==> src/rtl/snn_cfg_pkg.sv <==
// ---------------------------------------------------------------------------
// snn_cfg_pkg
// Shared configuration for the spike window generator and the downstream
// MAC + NCHU neuron stage.
//   IMG_W / IMG_H : spike image geometry in pixels
//   K             : receptive-field edge; WIN_BITS = K*K window bits
//   MAC_WGT_BITS  : weight vector width used by the MAC (8 bits per tap)
// Also provides the counter / window typedefs and the window shift helper.
// ---------------------------------------------------------------------------
package snn_cfg_pkg;

  localparam int IMG_W        = 28;
  localparam int IMG_H        = 28;
  localparam int K            = 5;
  localparam int WIN_BITS     = K * K;
  localparam int MAC_WGT_BITS = WIN_BITS * 8;

  localparam int COL_W = $clog2(IMG_W);
  localparam int ROW_W = $clog2(IMG_H);

  typedef logic [COL_W-1:0]    col_t;
  typedef logic [ROW_W-1:0]    row_t;
  typedef logic [WIN_BITS-1:0] win_t;

  localparam col_t COL_LAST = col_t'(IMG_W - 1);
  localparam row_t ROW_LAST = row_t'(IMG_H - 1);
  // A window is complete once its bottom-right pixel sits at least K-1 rows
  // and K-1 columns into the frame.
  localparam col_t COL_GATE = col_t'(K - 1);
  localparam row_t ROW_GATE = row_t'(K - 1);

  // Shift the window one column to the left and insert a new rightmost
  // column. Window bit i*K+j holds row i (0 = oldest) and column j
  // (0 = leftmost); column[i] is the pixel for window row i.
  function automatic win_t win_shift(input win_t win, input logic [K-1:0] column);
    win_t res;
    for (int i = 0; i < K; i++) begin
      for (int j = 0; j < K - 1; j++) begin
        res[i*K + j] = win[i*K + j + 1];
      end
      res[i*K + K - 1] = column[i];
    end
    return res;
  endfunction

endpackage

==> src/rtl/spike_line_buffer.sv <==
// ---------------------------------------------------------------------------
// spike_line_buffer
// Holds the K-1 most recent image lines, one K-1 bit word per column.
// Writing pixel din at column col pushes it into bit 0 of that column's word
// and moves the older lines one bit up, so the oldest line falls out.
// Ports:
//   clk    : system clock, rising edge
//   reset  : active-high reset; only blocks writes, contents are not cleared
//   wr_en  : write the accepted pixel this cycle
//   col    : column of the accepted pixel (read and write address)
//   din    : accepted pixel
//   dout   : older lines at column col; bit 0 = line r-1, bit K-2 = line r-(K-1)
// The read is combinational so the window column can be assembled in the
// same cycle the pixel is accepted (small LUT RAM, IMG_W x (K-1) bits).
// ---------------------------------------------------------------------------
module spike_line_buffer
  import snn_cfg_pkg::*;
(
  input  logic             clk,
  input  logic             reset,
  input  logic             wr_en,
  input  logic [COL_W-1:0] col,
  input  logic             din,
  output logic [K-2:0]     dout
);

  logic [K-2:0] mem [IMG_W];

  always_ff @(posedge clk) begin
    if (wr_en && !reset) begin
      mem[col] <= {mem[col][K-3:0], din};
    end
  end

  assign dout = mem[col];

endmodule

==> src/rtl/spike_window_gen.sv <==
// ---------------------------------------------------------------------------
// spike_window_gen
// Turns a raster-scanned binary spike image into every valid KxK receptive
// field window, one window per accepted pixel once the window is complete.
// Ports:
//   clk        : system clock, rising edge
//   reset      : asynchronous, active-high reset
//   pix_in     : spike pixel (1 = spike)
//   pix_valid  : pix_in accepted this cycle
//   pix_sof    : start of frame, qualified by pix_valid; forces position (0,0)
//   pixels_out : registered window, bit i*K+j = image[r-(K-1)+i][c-(K-1)+j]
//   pulse      : one-cycle strobe, pixels_out updated this cycle
//   win_row    : row r of the window's bottom-right pixel
//   win_col    : column c of the window's bottom-right pixel
//   frame_done : high with pulse for the window ending at (IMG_H-1, IMG_W-1)
// Latency from accepted pixel to pulse is one cycle; no backpressure.
// ---------------------------------------------------------------------------
module spike_window_gen
  import snn_cfg_pkg::*;
(
  input  logic                clk,
  input  logic                reset,
  input  logic                pix_in,
  input  logic                pix_valid,
  input  logic                pix_sof,
  output logic [WIN_BITS-1:0] pixels_out,
  output logic                pulse,
  output logic [ROW_W-1:0]    win_row,
  output logic [COL_W-1:0]    win_col,
  output logic                frame_done
);

  col_t col_reg, col_next, cur_col;
  row_t row_reg, row_next, cur_row;
  win_t win_reg, win_next;

  logic [K-2:0] lb_dout;
  logic [K-1:0] column;
  logic         win_ready;

  // Position of the pixel on the input this cycle. A qualified start of
  // frame overrides whatever the counters hold.
  always_comb begin
    cur_col = col_reg;
    cur_row = row_reg;
    if (pix_sof) begin
      cur_col = '0;
      cur_row = '0;
    end
  end

  // Raster advance from the current position; wraps into a free-running
  // next frame after the last pixel.
  always_comb begin
    col_next = cur_col + col_t'(1);
    row_next = cur_row;
    if (cur_col == COL_LAST) begin
      col_next = '0;
      row_next = (cur_row == ROW_LAST) ? '0 : cur_row + row_t'(1);
    end
  end

  // Windows straddling a line wrap fail the column test; windows reaching
  // into lines from before a start of frame fail the row test.
  assign win_ready = (cur_row >= ROW_GATE) && (cur_col >= COL_GATE);

  spike_line_buffer u_line_buffer (
    .clk   (clk),
    .reset (reset),
    .wr_en (pix_valid),
    .col   (cur_col),
    .din   (pix_in),
    .dout  (lb_dout)
  );

  // New rightmost window column, oldest line at window row 0.
  generate
    for (genvar gi = 0; gi < K - 1; gi++) begin : g_column
      assign column[gi] = lb_dout[K-2-gi];
    end
  endgenerate
  assign column[K-1] = pix_in;

  assign win_next = win_shift(win_reg, column);

  always_ff @(posedge clk or posedge reset) begin
    if (reset) begin
      col_reg    <= '0;
      row_reg    <= '0;
      win_reg    <= '0;
      pixels_out <= '0;
      pulse      <= 1'b0;
      win_row    <= '0;
      win_col    <= '0;
      frame_done <= 1'b0;
    end else begin
      pulse      <= 1'b0;
      frame_done <= 1'b0;
      if (pix_valid) begin
        col_reg <= col_next;
        row_reg <= row_next;
        win_reg <= win_next;
        if (win_ready) begin
          pixels_out <= win_next;
          win_row    <= cur_row;
          win_col    <= cur_col;
          pulse      <= 1'b1;
          frame_done <= (cur_row == ROW_LAST) && (cur_col == COL_LAST);
        end
      end
    end
  end

endmodule

==> config.mk <==
export PLATFORM = ihp-sg13g2
export DESIGN_NAME = spike_window_gen
export DESIGN_NICKNAME = d
export VERILOG_FILES = /design/src/rtl/snn_cfg_pkg.sv /design/src/rtl/spike_line_buffer.sv /design/src/rtl/spike_window_gen.sv
export SDC_FILE = /design/constraint.sdc
export NUM_CORES = 1
export LEC_CHECK = 0
export BUFFER_PORTS_ARGS = -buffer_cell sg13g2_buf_2
export CAP_MARGIN = 40
export CELL_PAD_IN_SITES_DETAIL_PLACEMENT = 0
export CELL_PAD_IN_SITES_GLOBAL_PLACEMENT = 2
export CORE_UTILIZATION = 44
export CTS_BUF_LIST = sg13g2_buf_4
export DETAILED_ROUTE_END_ITERATION = 12
export PLACE_DENSITY = 0.82
export SLEW_MARGIN = 20
export SYNTH_ARGS = -nofsm -noshare
export SYNTH_HDL_FRONTEND = slang
export SYNTH_SLANG_ARGS = --single-unit
==> constraint.sdc <==
create_clock -name clk -period 2.6 [get_ports clk]
set_input_delay 0.13 -clock clk [delete_from_list [all_inputs] [get_ports clk]]
set_output_delay 0.13 -clock clk [all_outputs]
set_load 0.005 [all_outputs]
* Word level (Yosys, flattened, before mapping)
Memories as Yosys holds them, arrays and structs flattened. Cells that the tools add are included.
Storage, ports and cells: output and inout bits 37, input bits 5, bits in registers 72, memory bits (writable) 112, word-level logic and storage cells 31, memories 1
Memory list:
- u_line_buffer.mem | depth 28, bits a word 4, read ports 1, clocked after memory_dff 0, write ports 1, line spike_line_buffer.sv:27 | logic [K-2:0] mem [IMG_W];
Operators by class: multiplexer cells 11, equal/unequal tests 2, reduce and logical (&&, ||, !) cells 5, magnitude comparators 2, $add $sub $neg 2
Operators with widths (number):
- 5-bit two-way mux | 5
- 5-bit by 1-bit adder with 5-bit output, second input constant | 2
- 5-bit == test, second input constant | 2
- 5-bit by 3-bit greater-or-equal comparator with 1-bit output, second input constant | 2
- 1-bit two-way mux | 6
- 1-bit logical AND | 3
- 2-bit AND reduction | 1
- 1-bit logical NOT | 1

* Depth between registers and ports, before layout
Gate-level depths: netlist of the first run.
word-level depth 5, mapped depth 10, mapped depth without buffers 6

* Hierarchy
A second synthesis of the first run with hierarchy kept.
Second synthesis, totals: cell total of the unflattened synthesis 590, area total of the unflattened synthesis 15206.3 um^2
Modules (own cells, without submodules):
- spike_line_buffer | instances 1, sequential area each 5486.7 um^2, cells each 383, area an instance 10042.6 um^2
- spike_window_gen | instances 1, sequential area each 3282.2 um^2, cells each 207, area an instance 5163.8 um^2

* Worst setup path after synthesis of the first run
OpenSTA, ideal clock, no wires.
path type in2reg, from input port reset, to memory u_line_buffer.mem[2][2] in the netlist's numbering, slack 0.558 ns, setup time 0.122 ns, data required time 2.478 ns, buffers on the path 1, data arrival time 1.920 ns, stages on the path 6, cell sequence inv_1 -> nand2_1 -> nor4_1 -> buf_2 -> nor2b_2 -> mux2_1
On the way: cells in the longest elaborated chain, start to end 4
Ends and longest elaborated chain:
- start, declared | line spike_window_gen.sv:22 | input logic reset,
- 1-bit logical NOT (no line)
- 1-bit logical AND | line spike_line_buffer.sv:30 | if (wr_en && !reset) begin
- 1-bit two-way mux | line spike_line_buffer.sv:30
- 1-bit two-way mux (implied by the code) | line spike_line_buffer.sv:31 | mem[col] <= {mem[col][K-3:0], din};
- end, declared | line spike_line_buffer.sv:27
Every way passes these cells.

* Final worst setup path of the first run
from register col_reg[0], to register win_reg[9]
On the way: cells in the longest elaborated chain, start to end 2
Ends and longest elaborated chain:
- start, declared | line spike_window_gen.sv:33 | col_t col_reg, col_next, cur_col;
- start signal, assigned | line spike_window_gen.sv:100 | col_reg <= col_next;
- 5-bit two-way mux | line spike_window_gen.sv:46 | if (pix_sof) begin
- memory read 28 x 4 bit
- end signal, assigned | line spike_window_gen.sv:102 | win_reg <= win_next;
- end, declared | line spike_window_gen.sv:35 | win_t win_reg, win_next;
Every way passes these cells. A chain may end at the register's enable or synchronous reset.

==> flow_summary.json, run 1 <==
{
  "crit_family": "buffers and inverters",
  "grt_pass1_wl_um": 43300,
  "crit_buf_inv": 2,
  "worstPathArrival_ns": 2.38,
  "ios": 42,
  "wirelength_um": 27800,
  "ir_worst_vdd_mv": 6.49,
  "status": "finished, violations left",
  "violations": "max-fanout violations",
  "syn_area_um2": 15500,
  "worstSetupStartpoint": "col_reg[0]",
  "final_area_um2": 17100,
  "root_buffer": "buf_4",
  "antenna_found_initial": 0,
  "use_metal4": 0,
  "crit_path_frequent_cell": "mux2_1",
  "cp_max_fo": 8,
  "coreArea_um2": 34700,
  "crit_path_start_kind": "flip-flop",
  "drtIter0Drc": 267,
  "synth_cell_types": 36,
  "antenna_cells": 0,
  "critical_path_class": "flip-flop to flip-flop",
  "drv_fanout": 1,
  "first_global_vias": 6336,
  "grt_remaining_overflow": 0,
  "finalCritPeriodShare": 0.809,
  "vias_per_cell": 6.10,
  "die_h_um": 223,
  "p_leak_nw": 1170,
  "clock_latency_ns": 0.40,
  "seqCellArea_um2": 8770,
  "tightestPinTransition_ns": 0.496,
  "nets": 970,
  "largest_register_ffs": 112,
  "synth_warnings": 1,
  "synth.area.top_cells": "dfrbpq_1 57%, mux2_1 12%, o21ai_1 3.5%",
  "rows": 49,
  "multi_input_area_um2": 5710,
  "synthDominantCellAreaShare": 0.567,
  "tns_ns": 0,
  "drive_above_1_share": 0.136,
  "die_w_um": 223,
  "cts_buffers": 49,
  "cpPeakStageDelay_ns": 0.46,
  "utilization": 0.492,
  "power_density_nw_per_um2": 376,
  "vias": 5950,
  "metal3_usage": 0.126,
  "postCtsSetupBuffers": 0,
  "gp_congestion": 0.447,
  "clk_pin_slew_ns": 0.05,
  "cts_max_level": 5,
  "port_buffers": 41,
  "required_ns": 2.88,
  "fin_skew_ns": 0.0153,
  "path_cells": "buf_1 -> mux2_1 -> nand2_1 -> nand4_1 -> a221oi_1 -> buf_2 -> nand3b_1 -> mux2_1",
  "first_pass_iters": 5,
  "postRouteAntennaNets": 0,
  "cp_slowest_cell": "a221oi_1",
  "r2r-start": "col_reg[0]",
  "fin_crit_ns": 2.10,
  "power.total_w": 0.00642,
  "drc": 0,
  "die-area_um2": 49500,
  "netlist_instances": 742,
  "hpwlAfterDp_um": 21200,
  "ys_seq_area_frac": 0.567,
  "max_freq_ghz": 0.475,
  "hold_class": "primary input to async pin",
  "tapCellCount": 0,
  "syn_to_final_growth_pct": 10.4,
  "grt_usage": 0.0758,
  "yosysTopAreaCell": "dfrbpq_1",
  "avgSynthCellArea_um2": 20.9,
  "grt_max_degree": 17,
  "cts_num_sinks": 179,
  "maxSlewViolCount": 0,
  "num-fill-cells": 1993,
  "setup_viol": 0,
  "hold_viol": 0,
  "end_kind": "flip-flop",
  "postPlaceCellArea_um2": 16300,
  "cts.path.max_buffers": 3,
  "start_util": 0.446,
  "gr-usage-metal2": 0.182,
  "rsz0062_at_grt": "no",
  "wl_per_cell_um": 28.4,
  "cts_tree": "done",
  "busiest_layer": "Metal2",
  "cap_viol_max_count": 0,
  "synth-seq-cells": 179,
  "relSlewSlack": 0.802
}
-- power breakdown --
| group | internal [W] | switching [W] | total, W |
|---|---|---|---|
| registers | 0.00417 | 0.000142 | 0.00431 |
| clock network | 0.000705 | 0.000684 | 0.00139 |
| logic | 0.000321 | 0.000398 | 0.000719 |
-- cell families after synthesis --
logic type | Yosys count | share of synthesized area
simple gates | 241 | 0.139
flops | 179 | 0.567
compound gates | 149 | 0.0956
other cells | 1 | 0.000469
buf+inv | 65 | 0.0634
mux | 107 | 0.135
-- cells in the mapped netlist, drive strengths merged --
cell type and count:
a21o 3, a21oi 57, a221oi 17, a22oi 13
and2 9, and4 1, buf 53, dfrbpq 179
inv 12, mux2 100, mux4 7, nand2 78
nand2b 18, nand3 5, nand3b 14, nand4 2
nor2 73, nor2b 14, nor3 16, nor4 5
o21ai 59, or2 5, or3 1, tiehi 1
-- routing by layer --
metal,wire [µm],share of wire
Metal5,0,0
Metal4,527,0.019
Metal2,14100,0.51
Metal3,13100,0.47
-- per-stage QoR --
stage | worst slack [ns] | hold WS (ns) | cells
floorplan | 0.558 | 0.260 | 853
global placement | 0.480 | 0.271 | 912
detailed placement | 0.458 | 0.277 | 912
CTS | 0.444 | 0.0576 | 976
global route | 0.291 | 0.0487 | 976
finish | 0.496 | 0.0823 | 976
-- final cells by class --
class | count | share of cell area
multi-input combinational | 497 | 0.335
clock inverter | 13 | 0.00414
inverter | 12 | 0.00425
clock buffer | 49 | 0.0417
tie | 112 | 0.0476
sequential | 179 | 0.514
timing repair buffer | 114 | 0.0541
-- what timing repair did --
item,in CTS,in global routing
gates resized for setup,0,0
setup endpoints to repair,0,0
hold buffers,2,0
endpoints found under the hold margin,6,0
-- final timing paths --
path	to	slack, ns	cells past startpoint
hold reg to reg	win_col[2]	0.29	2
max in group asynchronous	pixels_out[10]	1.81	5
setup reg to reg	win_reg[9]	0.50	8
setup / recovery	win_reg[9]	0.50	8
min in group clk	win_col[3]	0.23	4
hold / removal	pixels_out[14]	0.08	2
-- cells in the final DEF (no fill, tap or decap), types with 16 or more instances in the layout --
cell type | synthesis | layout
a21oi_1 | 57 | 57
a221oi_1 | 17 | 17
buf_1 | 8 | 69
buf_2 | 8 | 43
buf_4 | 20 | 49
dfrbpq_1 | 179 | 179
inv_1 | 10 | 23
mux2_1 | 100 | 100
nand2_1 | 64 | 64
nand2b_1 | 17 | 17
nor2_1 | 57 | 57
nor2_2 | 16 | 16
o21ai_1 | 59 | 59
tiehi | 1 | 112
No activity file was read; power rests on OpenSTA's default activity.
==> run 2: changes to the inputs <==
Settings changed: ABC_AREA set to 1, CORE_UTILIZATION 44 to 41, PLACE_DENSITY 0.82 to 0.83.
Clock period 2.6 ns to 2.2 ns, I/O delays scaled along.
==> flow_summary.json, run 2 <==
{
  "status": "finished, violations left",
  "violations": "max-fanout violations",
  "yosysTopAreaCell": "dfrbpq_1",
  "synth.most_common_cell": "nand2_1",
  "largest_register_ffs": 112,
  "cpPeakStageDelay_ns": 0.33,
  "place_inst": 1236,
  "drtIter0Drc": 288,
  "setup_ws_ns": 0.301,
  "hold_class": "primary input to async pin",
  "worstSetupStartpoint": "col_reg[1]",
  "drive_above_1_share": 0.104,
  "fin_crit_ns": 1.90,
  "antenna_cells": 0,
  "clk_pin_slew_ns": 0.05,
  "syn_to_final_growth_pct": 13.1,
  "wl_per_cell_um": 23.4,
  "root_buffer": "buf_4",
  "tns_ns": 0,
  "die_w_um": 231,
  "syn_area_um2": 15800,
  "first_pass_iters": 4,
  "grt_remaining_overflow": 0,
  "synth_flop_cell": "dfrbpq_1",
  "cp_slowest_cell": "nand3_1",
  "power_density_nw_per_um2": 420,
  "layout_commonest_cell": "nand2_1",
  "max_freq_ghz": 0.527,
  "synth_cell_types": 23,
  "critical_path_cell_count": 12,
  "grt_pass1_wl_um": 48100,
  "worstPathArrival_ns": 2.18,
  "synth.area.top_cells": "dfrbpq_1 56%, nand2_1 18%, nor2_1 4.8%",
  "num-fill-cells": 2363,
  "grt_max_degree": 17,
  "hpwlAfterDp_um": 22800,
  "reg2reg_to": "u_line_buffer.mem[16][1]",
  "pre_cts_ws_ns": 0.0610,
  "drv_fanout": 1,
  "coreArea_um2": 37800,
  "cts_max_level": 5,
  "grt_usage": 0.0773,
  "cp_max_fo": 8,
  "start_util": 0.418,
  "first_global_vias": 7229,
  "synth_warnings": 1,
  "tapCellCount": 0,
  "antenna_found_initial": 0,
  "layout_common_cells": "390 x nand2_1, 179 x dfrbpq_1, 112 x tiehi, 104 x nor2_1, 87 x inv_1",
  "final_cells": 1306,
  "rr_worst_depth": 12,
  "ios": 42,
  "ir_worst_vdd_mv": 13.4,
  "vias_per_cell": 5.26,
  "crit_family": "simple AND/OR/NAND/NOR gates",
  "setup_viol": 0,
  "ys_seq_area_frac": 0.555,
  "avgSynthCellArea_um2": 15.1,
  "fin_skew_ns": 0.0116,
  "cts_buffers": 49,
  "nets": 1300,
  "seqCellArea_um2": 8770,
  "finalCritPeriodShare": 0.863,
  "hold_viol": 0,
  "endpoint": "u_line_buffer.mem[16][1]",
  "port_buffers": 41,
  "synth-seq-cells": 179,
  "path_cells": "buf_1 -> nand3_1 -> buf_1 -> nor2b_1 -> nor2_1 -> nand3_1 -> nand3_1 -> nand3_1 -> buf_4 -> buf_1 -> nand2_1 -> nand2_1",
  "relSlewSlack": 0.823,
  "rows": 51,
  "die_h_um": 231,
  "drc": 0,
  "tightestPinTransition_ns": 0.443,
  "cts_num_sinks": 179,
  "rsz0062_at_grt": "no",
  "crit_path_start_kind": "flip-flop",
  "gp_congestion": 0.484,
  "ff2ff_setup_slack_ns": 0.30,
  "wirelength_um": 30500,
  "multi_input_area_um2": 5930,
  "vias": 6869,
  "required_ns": 2.48,
  "crit_buf_inv": 4,
  "netlist_instances": 1048,
  "crit_path_frequent_cell": "nand3_1",
  "critical_path_class": "flip-flop to flip-flop",
  "utilization": 0.473,
  "postRouteAntennaNets": 0,
  "cts_tree": "done",
  "clock_latency_ns": 0.40,
  "cap_viol_max_count": 0,
  "maxSlewViolCount": 0,
  "end_kind": "flip-flop",
  "p_leak_nw": 1290,
  "r2r-start": "col_reg[1]",
  "synthDominantCellAreaShare": 0.555,
  "synth_common_cells": "391 x nand2_1, 179 x dfrbpq_1, 104 x nor2_1",
  "die-area_um2": 53500,
  "cts.path.max_buffers": 3
}
run 2: report_power, final:
part	switching [W]	internal, W	total (W)
Sequential	0.000125	0.00490	0.00503
Clock	0.000833	0.000834	0.00167
Combinational	0.000486	0.000316	0.000802
Total	0.00144	0.00605	0.00750
run 2: through the flow:
stage | cell area, µm² | power (W) | hold WS [ns]
2_1_floorplan | 16600 | 0.00566 | 0.209
3_3_place_gp | 17000 | 0.00587 | 0.274
3_5_place_dp | 17000 | 0.00587 | 0.280
4_1_cts | 17800 | 0.00753 | 0.0272
5_1_grt | 17900 | 0.00781 | 0.0153
6_report | 17900 | 0.00750 | 0.0464
run 2: worst register-to-register path, stage delays in order, from the launching register on:
cell      delay [ns]
dfrbpq_1        0.27
buf_1           0.14
nand3_1         0.33
buf_1           0.22
nor2b_1         0.11
nor2_1          0.06
nand3_1         0.05
nand3_1         0.10
nand3_1         0.10
buf_4           0.13
buf_1           0.13
nand2_1         0.10
nand2_1         0.05
run 2: final cells by class:
class / instances / share of cell area
multi-input combinational: 742 / 0.332
tie: 112 / 0.0455
timing repair buffer: 132 / 0.0630
clock buffer: 49 / 0.0398
clock inverter: 13 / 0.00396
inverter: 79 / 0.0252
sequential: 179 / 0.491
run 2: worst min path at each step:
| stage | end | cells after the start |
|---|---|---|
| after floorplan | u_line_buffer.mem[13][0] | 2 |
| after global routing | row_reg[4] | 2 |
| after global placement | win_reg[6] | 2 |
| final | row_reg[2] | 2 |
| after detailed placement | pixels_out[11] | 2 |
| after CTS | row_reg[2] | 2 |
run 2: metal layers:
layer,wire length [µm],up-vias,track usage
Metal1,-,3792,-
Metal2,16000,3026,0.184
Metal3,14300,51,0.130
Metal4,222,0,0
Metal5,0,-,0
run 2: logic make-up after synthesis:
logic type,after synthesis,synth area share
simple gates,633,0.310
flops,179,0.555
buf+inv,126,0.0693
compound gates,105,0.0610
other cells,1,0.000459
mux,4,0.00459
run 2: repair_timing:
action | in CTS | in global routing
setup buffers | 0 | 7
endpoints found under the hold margin | 3 | 0
hold buffers | 1 | 0
endpoints found under the setup margin | 0 | 68
gates resized for setup | 0 | 1
